$ cat src/rtl/md_pkg.sv
`default_nettype none
// ============================================================================
//  Module      : md_pkg
//  Description : Shared widths, entry layout and FSM state encoding for the
//                cell-pair generator.
//  Revision    : 1.0 - initial release
// ============================================================================
package md_pkg;

    localparam int CNT_W       = 8;
    localparam int DATA_W      = 96;
    // One cache entry is {invalid, payload}.
    localparam int ENTRY_W     = DATA_W + 1;
    localparam int INVALID_BIT = DATA_W;

    typedef enum logic [1:0] {
        IDLE   = 2'd0,
        STREAM = 2'd1,
        DRAIN  = 2'd2,
        FINISH = 2'd3
    } state_t;

endpackage
`default_nettype wire

$ cat src/rtl/pair_index_counter.sv
`default_nettype none
// ============================================================================
//  Module      : pair_index_counter
//  Description : Nested reference (i, outer) / neighbor (j, inner) index
//                counters for one cell-pair sweep. Counts and the half-shell
//                mode are captured on load. In half-shell mode j starts at
//                i+1 and the sweep ends as soon as the next row would be
//                empty, so no dead cycles are spent on skipped rows.
//  Ports       : clk, reset      - clock, synchronous active-high reset
//                load            - capture counts/mode, restart at first pair
//                advance         - step to the next (i,j); holds when low
//                half            - half-shell mode (only j>i), taken on load
//                ref_count       - reference particle count, taken on load
//                neigh_count     - neighbor particle count, taken on load
//                ref_idx         - current i (registered)
//                neigh_idx       - current j (registered)
//                last            - current (i,j) is the final pair
//  Revision    : 1.0 - initial release
// ============================================================================
module pair_index_counter #(
    parameter int CNT_W = md_pkg::CNT_W
) (
    input  logic             clk,
    input  logic             reset,
    input  logic             load,
    input  logic             advance,
    input  logic             half,
    input  logic [CNT_W-1:0] ref_count,
    input  logic [CNT_W-1:0] neigh_count,
    output logic [CNT_W-1:0] ref_idx,
    output logic [CNT_W-1:0] neigh_idx,
    output logic             last
);
    import md_pkg::*;

    logic [CNT_W-1:0] r_ref_cnt;
    logic [CNT_W-1:0] r_neigh_cnt;
    logic [CNT_W-1:0] r_i;
    logic [CNT_W-1:0] r_j;
    logic             r_half;
    logic             w_row_end;
    logic             w_last_row;

    assign w_row_end  = (r_j == r_neigh_cnt - CNT_W'(1));
    // In half-shell mode the row after i is empty exactly when j's last
    // value equals i+1, i.e. this row held a single pair.
    assign w_last_row = (r_i == r_ref_cnt - CNT_W'(1)) ||
                        (r_half && (r_i + CNT_W'(1) == r_j));
    assign last       = w_row_end && w_last_row;

    assign ref_idx    = r_i;
    assign neigh_idx  = r_j;

    always_ff @(posedge clk) begin
        if (reset) begin
            r_ref_cnt   <= '0;
            r_neigh_cnt <= '0;
            r_half      <= 1'b0;
            r_i         <= '0;
            r_j         <= '0;
        end else if (load) begin
            r_ref_cnt   <= ref_count;
            r_neigh_cnt <= neigh_count;
            r_half      <= half;
            r_i         <= '0;
            r_j         <= half ? CNT_W'(1) : '0;
        end else if (advance) begin
            if (w_row_end) begin
                // Only reached when another non-empty row follows, so i+2
                // stays below neigh_count and cannot overflow.
                r_i <= r_i + CNT_W'(1);
                r_j <= r_half ? r_i + CNT_W'(2) : '0;
            end else begin
                r_j <= r_j + CNT_W'(1);
            end
        end
    end

endmodule
`default_nettype wire

$ cat src/rtl/pair_generator.sv
`default_nettype none
// ============================================================================
//  Module      : pair_generator
//  Description : Sweeps every (reference, neighbor) particle pair of two cell
//                caches, issuing registered read addresses and emitting the
//                joined entries two cycles later, one pair per cycle.
//                Optional build macro PAIR_HALF_SHELL_EN: when defined and
//                same_cell is latched high, only pairs with j>i are emitted.
//  Ports       : clk, reset               - clock, synchronous active-high reset
//                start                    - begin a sweep (accepted in IDLE)
//                ref_count, neigh_count   - particle counts, latched on start
//                same_cell                - same-cell sweep (half-shell build)
//                stall                    - downstream hold request
//                ref_addr, neigh_addr     - registered cache read addresses
//                ref_rdata, neigh_rdata   - cache data, 1 cycle after address
//                pair_out                 - {neigh entry, ref entry}
//                pair_en                  - pair_out holds a valid pair
//                busy                     - sweep in progress
//                finished                 - one-cycle completion pulse
//  Revision    : 1.0 - initial release
// ============================================================================
module pair_generator #(
    parameter int CNT_W  = md_pkg::CNT_W,
    parameter int DATA_W = md_pkg::DATA_W
) (
    input  logic                  clk,
    input  logic                  reset,
    input  logic                  start,
    input  logic [CNT_W-1:0]      ref_count,
    input  logic [CNT_W-1:0]      neigh_count,
    input  logic                  same_cell,
    input  logic                  stall,
    output logic [CNT_W-1:0]      ref_addr,
    output logic [CNT_W-1:0]      neigh_addr,
    input  logic [DATA_W-1:0]     ref_rdata,
    input  logic [DATA_W-1:0]     neigh_rdata,
    output logic [2*DATA_W+1:0]   pair_out,
    output logic                  pair_en,
    output logic                  busy,
    output logic                  finished
);
    import md_pkg::*;

    state_t            r_state;
    state_t            w_state_nxt;
    logic              w_accept;
    logic              w_adv;
    logic              w_last;
    logic              w_half_in;
    logic              w_empty;
    logic              w_addr_v;

    logic              r_rd_v;       // rdata currently holds a pending pair
    logic              r_skid_v;     // that pair was parked in the skid regs
    logic [DATA_W-1:0] r_skid_ref;
    logic [DATA_W-1:0] r_skid_neigh;
    logic [DATA_W-1:0] r_pair_ref;
    logic [DATA_W-1:0] r_pair_neigh;
    logic              r_pair_en;

`ifdef PAIR_HALF_SHELL_EN
    assign w_half_in = same_cell;
`else
    logic unused_same_cell;
    assign unused_same_cell = same_cell;
    assign w_half_in        = 1'b0;
`endif

    // A half-shell sweep with a single neighbor has no j>i pair at all.
    assign w_empty  = (ref_count == '0) || (neigh_count == '0) ||
                      (w_half_in && (neigh_count == CNT_W'(1)));
    assign w_addr_v = (r_state == STREAM);

    pair_index_counter #(
        .CNT_W (CNT_W)
    ) u_index (
        .clk         (clk),
        .reset       (reset),
        .load        (w_accept),
        .advance     (w_adv),
        .half        (w_half_in),
        .ref_count   (ref_count),
        .neigh_count (neigh_count),
        .ref_idx     (ref_addr),
        .neigh_idx   (neigh_addr),
        .last        (w_last)
    );

    always_ff @(posedge clk) begin
        if (reset) begin
            r_state <= IDLE;
        end else begin
            r_state <= w_state_nxt;
        end
    end

    // Stall freezes the sweep only while pairs are in flight; IDLE and the
    // single FINISH cycle run regardless so finished stays a single pulse.
    always_comb begin
        w_state_nxt = r_state;
        w_accept    = 1'b0;
        w_adv       = 1'b0;
        case (r_state)
            IDLE: begin
                if (start) begin
                    w_accept    = 1'b1;
                    w_state_nxt = w_empty ? FINISH : STREAM;
                end
            end
            STREAM: begin
                if (!stall) begin
                    if (w_last) begin
                        w_state_nxt = DRAIN;
                    end else begin
                        w_adv = 1'b1;
                    end
                end
            end
            DRAIN: begin
                if (!stall && !r_rd_v && !r_skid_v) begin
                    w_state_nxt = FINISH;
                end
            end
            FINISH:  w_state_nxt = IDLE;
            default: w_state_nxt = IDLE;
        endcase
    end

    // While stalled the address is frozen, so the cache keeps returning the
    // data of the frozen address; the pair already sitting on rdata at the
    // first stalled edge would be lost, hence the one-deep skid register.
    always_ff @(posedge clk) begin
        if (reset) begin
            r_rd_v       <= 1'b0;
            r_skid_v     <= 1'b0;
            r_skid_ref   <= '0;
            r_skid_neigh <= '0;
            r_pair_ref   <= '0;
            r_pair_neigh <= '0;
            r_pair_en    <= 1'b0;
        end else if (stall) begin
            r_pair_en <= 1'b0;
            if (r_rd_v && !r_skid_v) begin
                r_skid_v     <= 1'b1;
                r_skid_ref   <= ref_rdata;
                r_skid_neigh <= neigh_rdata;
            end
        end else begin
            r_rd_v    <= w_addr_v;
            r_skid_v  <= 1'b0;
            r_pair_en <= r_rd_v;
            if (r_rd_v) begin
                r_pair_ref   <= r_skid_v ? r_skid_ref   : ref_rdata;
                r_pair_neigh <= r_skid_v ? r_skid_neigh : neigh_rdata;
            end
        end
    end

    assign pair_out = {~r_pair_en, r_pair_neigh, ~r_pair_en, r_pair_ref};
    assign pair_en  = r_pair_en;
    assign busy     = (r_state != IDLE);
    assign finished = (r_state == FINISH);

endmodule
`default_nettype wire

$ cat config.mk
export PLATFORM = asap7
export DESIGN_NAME = pair_generator
export DESIGN_NICKNAME = d
export VERILOG_FILES = /design/src/rtl/md_pkg.sv /design/src/rtl/pair_index_counter.sv /design/src/rtl/pair_generator.sv
export SDC_FILE = /design/constraint.sdc
export NUM_CORES = 1
export LEC_CHECK = 0
export BUFFER_PORTS_ARGS = -buffer_cell BUFx4_ASAP7_75t_R
export CORE_MARGIN = 1
export CORE_UTILIZATION = 45
export CORNER = WC
export CTS_BUF_LIST = BUFx8_ASAP7_75t_R
export DETAILED_ROUTE_END_ITERATION = 10
export GPL_TIMING_DRIVEN = 0
export PLACE_DENSITY = 0.72
export RECOVER_POWER = 50
export SYNTH_ARGS = -nofsm -noshare
export SYNTH_HDL_FRONTEND = slang
export SYNTH_SLANG_ARGS = --single-unit
$ cat constraint.sdc
# times in ps, capacitances in fF
create_clock -name clk -period 665 [get_ports clk]
set_clock_uncertainty 5 [all_clocks]
set_input_delay 99.75 -clock clk [delete_from_list [all_inputs] [get_ports clk]]
set_output_delay 99.75 -clock clk [all_outputs]
set_load 5 [all_outputs]
; Word-level counts from Yosys, hierarchy flattened
; Cells that the tools add are included.
[totals]
ff_bits = 421
inputBits = 213
out_inout_bits = 213
elab_cells = 60
[classes]
add_sub_neg = 4
n_eq_ne = 9
n_mux = 14
n_bitwise = 2
n_reduce_logical = 19
[op_table]
columns = op, n
row1 = 96-bit two-way mux, 2
row2 = 8-bit by 1-bit adder with 8-bit output (second input constant), 2
row3 = 8-bit equality test, 2
row4 = 8-bit logical NOT, 2
row5 = 8-bit by 1-bit subtractor with 8-bit output (second input constant), 2
row6 = 2-bit two-way mux, 5
row7 = 8-bit two-way mux, 1
row8 = 2-bit one-hot mux with 4 select lines, 1
row9 = 2-bit != test (second input constant), 3
row10 = 2-bit AND reduction, 3
row11 = 2-bit OR reduction, 3
row12 = 1-bit two-way mux, 5
row13 = 2-bit equality test (second input constant), 2
row14 = 1-bit logical AND, 4
row15 = 4-bit AND reduction, 1
row16 = 1-bit logical NOT, 3
row17 = 2-bit by 1-bit equality test with 1-bit output (second input constant), 1
row18 = 2-bit logical NOT, 1
row19 = 2-bit by 1-bit != test with 1-bit output (second input constant), 1
row20 = 1-bit inverter, 2
row21 = 2-bit nonzero test, 1
row22 = 1-bit logical OR, 1

; Depth between registers and ports, before layout
; Gate-level depths: netlist of the first run.
[logic_depth]
depth_word = 7
ltp_mapped = 10
depth_no_buf = 7

; Cells and area by module
; From an unflattened synthesis of the first run, not the netlist that was laid out.
[unflattened]
cells_unflattened = 2291
hier_area_um2 = 320.177
[by_module_without_submodules]
columns = module, instances, cells_each, area_per_inst_um2, seq_area_each_um2
row1 = pair_generator, 1, 1983, 281.890, 113.432
row2 = pair_index_counter, 1, 308, 38.287, 9.623

; Worst setup path after synthesis of the first run
; No wires, ideal clock.
[synth_timing]
path_type = reg-to-reg
start = register u_index.r_neigh_cnt[1]
end = register u_index.r_i[4] (netlist: u_index.ref_idx[4])
setup_time_ps = 27.6
arrival_ps = 507.8
t_required_ps = 632.4
path_slack_ps = 124.6
path_stages_with_launch = 10
path_buffers = 2
synth_period_minus_slack_ps = 540.4
path_cell_list = DFFHQNx1 -> AND4x2 -> AND2x2 -> XNOR2x2 -> OR3x1 -> OR5x1 -> BUFx3 -> OAI21x1 -> OA211x2 -> BUFx2
[synth_between]
elab_chain_len = 7
[synth_lines]
columns = item, line_no
row1 = "start, declared", pair_index_counter.sv:37  ; logic [CNT_W-1:0] r_neigh_cnt;
row2 = "start signal, assigned", pair_index_counter.sv:63  ; r_neigh_cnt <= neigh_count;
row3 = 8-bit by 1-bit subtractor with 8-bit output *, pair_index_counter.sv:44  ; assign w_row_end = (r_j == r_neigh_cnt - CNT_W'(1));
row4 = 8-bit equality test *, pair_index_counter.sv:44
row5 = 1-bit logical AND, pair_index_counter.sv:49  ; assign last = w_row_end && w_last_row;
row6 = 1-bit two-way mux, pair_generator.sv:112  ; if (w_last) begin
row7 = 1-bit two-way mux, pair_generator.sv:111  ; if (!stall) begin
row8 = 1-bit two-way mux, pair_generator.sv:103  ; case (r_state)
row9 = 2-bit AND reduction (no source line) *, -
row10 = "end signal, assigned", pair_index_counter.sv:71  ; r_i <= r_i + CNT_W'(1);
row11 = "end, declared", pair_index_counter.sv:38  ; logic [CNT_W-1:0] r_i;
; Every way passes the cells marked *; elsewhere a longest branch is shown, timed or not.
; A chain may end at the register's enable or synchronous reset.

; Worst setup path after layout of the first run
[layout_timing]
start = register u_index.r_neigh_cnt[1]
end = register u_index.r_j[2] (netlist: u_index.neigh_idx[2])
[layout_between]
elab_chain_len = 6
word_cells_on_any_way = 7
classes_between = 1 x add/sub / 1 x eq/ne / 4 x mux / 1 x reduce/logical
[layout_lines]
columns = item, line_no
row1 = 8-bit by 1-bit subtractor with 8-bit output *, pair_index_counter.sv:44
row2 = 8-bit equality test *, pair_index_counter.sv:44
row3 = 1-bit logical AND, pair_index_counter.sv:49
row4 = 1-bit two-way mux, pair_generator.sv:112
row5 = 1-bit two-way mux, pair_generator.sv:111
row6 = 1-bit two-way mux, pair_generator.sv:103
row7 = "end signal, assigned", pair_index_counter.sv:66  ; r_j <= half ? CNT_W'(1) : '0;
row8 = "end signal, assigned", pair_index_counter.sv:72  ; r_j <= r_half ? r_i + CNT_W'(2) : '0;
row9 = "end signal, assigned", pair_index_counter.sv:74  ; r_j <= r_j + CNT_W'(1);
row10 = "end, declared", pair_index_counter.sv:39  ; logic [CNT_W-1:0] r_j;
; Marked as above.

==> results of run 1 <==
[area by class of cell]
cell class	instances	area share, %
multi-input cells	1140	36.9
flip-flops and latches	421	34.4
repair buffers	423	12.1
plain buffers	403	8.32
clock buffers	66	3.23
inverters	218	2.67
well taps	236	1.93
clock inverters	30	0.457
[through the flow]
step | area [um^2] | hold WS, ps
5_1_grt | 357 | 18.4
3_3_place_gp | 344 | 80.5
4_1_cts | 357 | 16.7
6_report | 357 | 25.3
2_1_floorplan | 294 | 77.5
3_5_place_dp | 344 | 79.7
[worst max path at each step]
stage / startpoint / end / slack [ps] / depth (start not counted)
floorplan: u_index.r_neigh_cnt[1] / u_index.ref_idx[4] / 125 / 9
global placement: u_index.r_neigh_cnt[1] / u_index.neigh_idx[2] / 93 / 9
detailed placement: u_index.r_neigh_cnt[1] / u_index.neigh_idx[2] / 92 / 9
CTS: u_index.r_neigh_cnt[1] / u_index.neigh_idx[2] / 88 / 9
global route: u_index.r_neigh_cnt[1] / u_index.neigh_idx[2] / 75 / 9
finish: u_index.r_neigh_cnt[1] / u_index.neigh_idx[2] / 87 / 9
[flip-flops by register name, summed over array words and instances, names as in the netlist]
register             cells
r_state                  2
u_index.r_neigh_cnt      8
u_index.ref_idx          8
u_index.r_ref_cnt        8
u_index.neigh_idx        8
r_rd_v                   1
r_skid_ref              96
r_pair_ref              96
r_pair_neigh            96
pair_en                  1
r_skid_v                 1
r_skid_neigh            96
[synthesized netlist by cell type (2+ instances only)]
cell / instances
AND4x1: 5
AOI221x1: 2
NOR3x1: 4
XOR2x2: 7
AO221x1: 2
OR4x1: 7
NAND2x1: 411
AND3x1: 16
OA211x2: 407
BUFx3: 2
OA21x2: 3
OR5x1: 3
INVx1: 218
AOI21x1: 2
BUFx6f: 4
BUFx2: 397
AOI211x1: 192
AND2x2: 9
AO21x1: 11
NOR2x1: 6
XNOR2x1: 4
DFFHQNx1: 421
AO32x1: 2
AND5x1: 4
OAI21x1: 5
OR2x2: 5
OR3x1: 14
AND3x2: 2
XNOR2x2: 10
[worst max-delay path: stages, from the launching register on]
cell and delay (ps):
DFFHQNx1 111, AND4x2 76, AND2x2 36, XNOR2x2 57
OR3x1 57, OR4x1 68, BUFx6f 41, NAND2x1 31
OA211x2 48, BUFx2 26
[power by group through the flow]
stage	Combinational, mW	Clock [mW]	Sequential (mW)
2_1_floorplan	0.172	0	0.681
3_3_place_gp	0.247	0	0.684
3_5_place_dp	0.250	0	0.684
4_1_cts	0.251	0.490	0.664
5_1_grt	0.262	0.512	0.666
6_report	0.250	0.485	0.664
[metal layers]
metal	GRT usage, %	vias up
M1	-	8246
M4	3.68	329
M2	26.5	11700
M6	0	0
M3	22.8	1313
M7	0	-
M5	3.64	0
[cell families (layout without fill, tap and decap cells)]
family / after synthesis / count (layout) / share of synthesized area, %
AO/OA/AOI/OAI: 629 / 629 / 28.8
XOR/XNOR: 21 / 21 / 1.17
buffers and inverters: 621 / 1140 / 13.4
flip-flops: 421 / 421 / 41.8
AND/OR/NAND/NOR: 490 / 490 / 14.9
==> impl_metrics.csv, run 1 <==
group,metric,value,unit
run_status,status,"finished clean",
finish,antenna_cells,0,
sta,layout_setup_ws,87.0,ps
floorplan,chipHeight,27.5,um
power,p_seq_share,47.5,%
critical_path,reg2reg_from,"u_index.r_neigh_cnt[1]",
power,switchingPower,0.358,mW
finish,final_cell_mix,"BUFx4 (423), DFFHQNx1 (421), NAND2x1 (411)",
logic_synthesis,synth.cell_area,294,um^2
clocking,cts.root.buffer_cell,"BUFx8",
worst_hold_path,whs_path_depth,3,
critical_path,path_class,"flop to flop",
sta,worst_pin_slew,126,ps
detailed_routing,top_layer,"M5",
sta,maxSlewViolCount,0,
clocking,postCtsHoldBufs,0,
detailed_routing,wl,7.46,mm
detailed_routing,firstDrtPassIters,4,
clocking,cts_buffer_depth,3,
floorplan,ioPinCount,426,
critical_path,path_max_fanout,10,
power,p_int,1.04,mW
critical_path,arrival,678,ps
finish,area_growth,21.5,%
clocking,htree_levels,2,
clocking,postCtsSetupBuffers,0,
power,power.leakage,5290,nW
critical_path,worst_ep_required_time,765,ps
global_route,grt_overflow_total,0,
logic_synthesis,synth_largest_area_cell,"DFFHQNx1",
finish,seq_area,123,um^2
detailed_routing,routed-wl-m3,3.47,mm
logic_synthesis,ys_seq_elements,421,
clocking,cts_sinks,421,
logic_synthesis,synth_warnings,1,
critical_path,r2r_cells,9,
power,report.power.total,1.40,mW
global_route,grt_pass1_vias,20400,
logic_synthesis,synth-async-reset-ratio,0,%
placement,post-place-ws,91.7,ps
power,power_density,3920,mW/mm^2
power,clockPowerShare,34.6,%
detailed_routing,m2_length,2.84,mm
sta,rsz0062_at_grt,"false",
placement,io_buffers,423,
worst_hold_path,holdCritPathClass,"input port to flop",
sta,fin_crit_sh,86.9,%
job,cap_violations,0,
clocking,clk_pin_slew,24,ps
sta,max_clock_freq,1.73,GHz
global_route,grt_max_degree,14,
critical_path,startpoint_type,"flop",
logic_synthesis,seq_area_frac_synth,41.8,%
power,ir_drop,1.42,mV
floorplan,die_w,27.5,um
detailed_routing,via_per_inst,7.34,
finish,drive_above_1_share,50.1,%
global_route,track_usage,11.6,%
logic_synthesis,postSynthAreaPerCell,0.135,um^2
detailed_routing,antenna_left,0,
finish,final_common_cell,"BUFx4",
clocking,cts_resized,0,
placement,dp_cells,2841,
floorplan,dieArea,759,um^2
placement,hpwl,5.63,mm
sta,relSlewSlack,60.6,%
logic_synthesis,yosysTopAreaCellShare,41.8,%
logic_synthesis,ys_top_cells_by_area,"DFFHQNx1 (42%), OA211x2 (16%), NAND2x1 (12%)",
critical_path,rrSetupSlack,87,ps
logic_synthesis,ys_types,36,
finish,layout.cells.non_filler,2937,
placement,place_congestion,0.584,
critical_path,r2r_end,"u_index.neigh_idx[2]",
floorplan,core_area,647,um^2
finish,multi_input_area,132,um^2
finish,post-route-util,55.2,%
clocking,cts_buffers,52,
detailed_routing,m4_length,749,um
sta,finalSetupViolCount,0,
sta,hold_violations,0,
power,swShare,25.6,%
detailed_routing,num_vias,21500,
global_route,grt_pass1_wl,11.3,mm
logic_synthesis,synthCells,2182,
logic_synthesis,synth_flop_cell,"DFFHQNx1",
sta,fin_tns_setup,0,ps
detailed_routing,drc_errors,0,
finish,fillCellCount,3239,
detailed_routing,drt_iter0_drc,488,
floorplan,rows,94,
critical_path,critPathCaptureType,"flop",
worst_hold_path,holdPathEnd,"r_state[1]",
clocking,cts_tree,"done",
power,power_frac_comb,17.9,%
logic_synthesis,synth_fp_nets,2395,
worst_hold_path,min_from,"reset",
floorplan,start_util,45.4,%
clocking,clock_latency,126,ps
sta,period_minus_slack,578,ps
detailed_routing,wl_per_cell,2.54,um
finish,nNetsFinal,2872,
Note: power is estimated with default switching activity, not from simulation.
==> run 2: changes to the inputs <==
--- a/config.mk
+++ b/config.mk
@@ -6,7 +6,7 @@
 export NUM_CORES = 1
 export LEC_CHECK = 0
 export BUFFER_PORTS_ARGS = -buffer_cell BUFx4_ASAP7_75t_R
-export CORE_MARGIN = 1
+export CORE_MARGIN = 2.5
 export CORE_UTILIZATION = 45
 export CORNER = WC
 export CTS_BUF_LIST = BUFx8_ASAP7_75t_R
==> run 2 against run 1 <==
  * Die area rose by 23%
  * Fmax rose by 0.11%
  * Critical endpoint unchanged
  * Total power decreased by 1.1%
  * Cell count decreased by 0.10%
  * Worst setup slack improved by 0.66 ps
  * First-iteration DRC count up 8.6%
  * Routed wire length up 10%
  * Non-clock buffer count stayed put
  * Worst hold slack got worse by 0.98 ps
==> impl_metrics.csv, run 2 (same netlist as run 1, synthesis figures left out) <==
group,metric,value,unit
run_status,status,"finished clean",
critical_path,arrival,682,ps
sta,rsz0062_at_grt,"false",
placement,hpwl,6.30,mm
floorplan,rows,93,
sta,relSlewSlack,64.1,%
clocking,cts_buffer_depth,3,
worst_hold_path,holdCritPathClass,"input port to flop",
sta,max_clock_freq,1.73,GHz
critical_path,cp-startpoint,"u_index.r_neigh_cnt[1]",
floorplan,start_util,45.9,%
sta,hold_violations,0,
floorplan,core_area,640,um^2
critical_path,critPathCaptureType,"flop",
power,power.leakage,5270,nW
critical_path,path_max_fanout,10,
clocking,clock_latency,128,ps
detailed_routing,wl,8.22,mm
detailed_routing,firstDrtPassIters,4,
floorplan,chipHeight,30.5,um
detailed_routing,drt_iter0_drc,530,
clocking,cts_resized,0,
critical_path,reg2reg_from,"u_index.r_neigh_cnt[1]",
floorplan,dieArea,933,um^2
critical_path,path_class,"flop to flop",
finish,drive_above_1_share,49.7,%
floorplan,die_w,30.5,um
clocking,cts_tree,"done",
placement,placed_area,344,um^2
job,cap_violations,0,
clocking,clk_pin_slew,23,ps
sta,hold_ws,24.3,ps
detailed_routing,antenna_left,0,
sta,fin_tns_setup,0,ps
global_route,grt_pass1_wl,12.1,mm
sta,finalSetupViolCount,0,
placement,dp_cells,2838,
worst_hold_path,min_from,"reset",
clocking,postCtsHoldBufs,0,
global_route,grt_overflow_total,0,
clocking,postCtsSetupBuffers,0,
clocking,cts.root.buffer_cell,"BUFx8",
finish,area_growth,21.3,%
sta,period_minus_slack,577,ps
detailed_routing,wl_per_cell,2.80,um
detailed_routing,drc_errors,0,
critical_path,startpoint_type,"flop",
detailed_routing,via_per_inst,7.47,
global_route,grt_max_degree,15,
power,ir_drop,1.97,mV
finish,layout.cells.non_filler,2934,
placement,place_congestion,0.557,
sta,maxSlewViolCount,0,
clocking,cts_buffers,53,
finish,final_cell_mix,"BUFx4 (423), DFFHQNx1 (421), NAND2x1 (411)",
placement,post-place-ws,90.8,ps
clocking,htree_levels,2,
global_route,track_usage,10.2,%
clocking,cts_sinks,421,
sta,worst_pin_slew,115,ps
placement,io_buffers,423,
finish,antenna_cells,0,
finish,nNetsFinal,2873,
power,power_density,3890,mW/mm^2
sta,layout_setup_ws,87.7,ps
floorplan,ioPinCount,426,
power,report.power.total,1.38,mW
global_route,grt_pass1_vias,20400,
critical_path,worst_ep_required_time,770,ps
detailed_routing,num_vias,21900,
sta,fin_crit_sh,86.8,%
finish,fillCellCount,3222,
finish,fin_area,356,um^2
finish,final_common_cell,"BUFx4",
finish,post-route-util,55.7,%
run 2: worst paths after layout:
path | depth (start not counted) | slack, ps | endpoint
worst min register to register | 1 | 80 | r_pair_neigh[86]
worst max register to register | 9 | 88 | u_index.neigh_idx[2]
worst max-delay path | 9 | 88 | u_index.neigh_idx[2]
worst min-delay path | 3 | 24 | r_state[1]
run 2: critical path: stages (launching register included):
cell	delay, ps
DFFHQNx1	110
AND4x2	76
AND2x2	36
XNOR2x2	57
OR3x1	57
OR4x1	70
BUFx6f	42
NAND2x1	30
OA211x2	48
BUFx2	27
run 2: power breakdown:
part / switching [mW] / total, mW / internal, mW
sequential: 0.0212 / 0.665 / 0.642
combinational: 0.123 / 0.251 / 0.124
clock: 0.214 / 0.468 / 0.254
total: 0.359 / 1.38 / 1.02
run 2: area by class of cell:
| class | count | area (um^2) | share of cell area, % |
|---|---|---|---|
| multi-input combinational | 1140 | 132 | 37.0 |
| tap | 233 | 6.79 | 1.91 |
| timing repair buffer | 423 | 43.2 | 12.1 |
| clock buffer | 62 | 10.8 | 3.04 |
| buffer | 403 | 29.7 | 8.34 |
| inverter | 218 | 9.54 | 2.68 |
| clock inverter | 34 | 1.68 | 0.471 |
| sequential | 421 | 123 | 34.5 |
run 2: metal layers:
layer	wire length [um]	vias to the layer above	GRT usage, %
M4	1100	349	5.20
M7	0	-	0
M5	584	4	4.41
M3	3610	1515	18.9
M1	-	8245	-
M6	3	0	0
M2	2930	11800	21.7
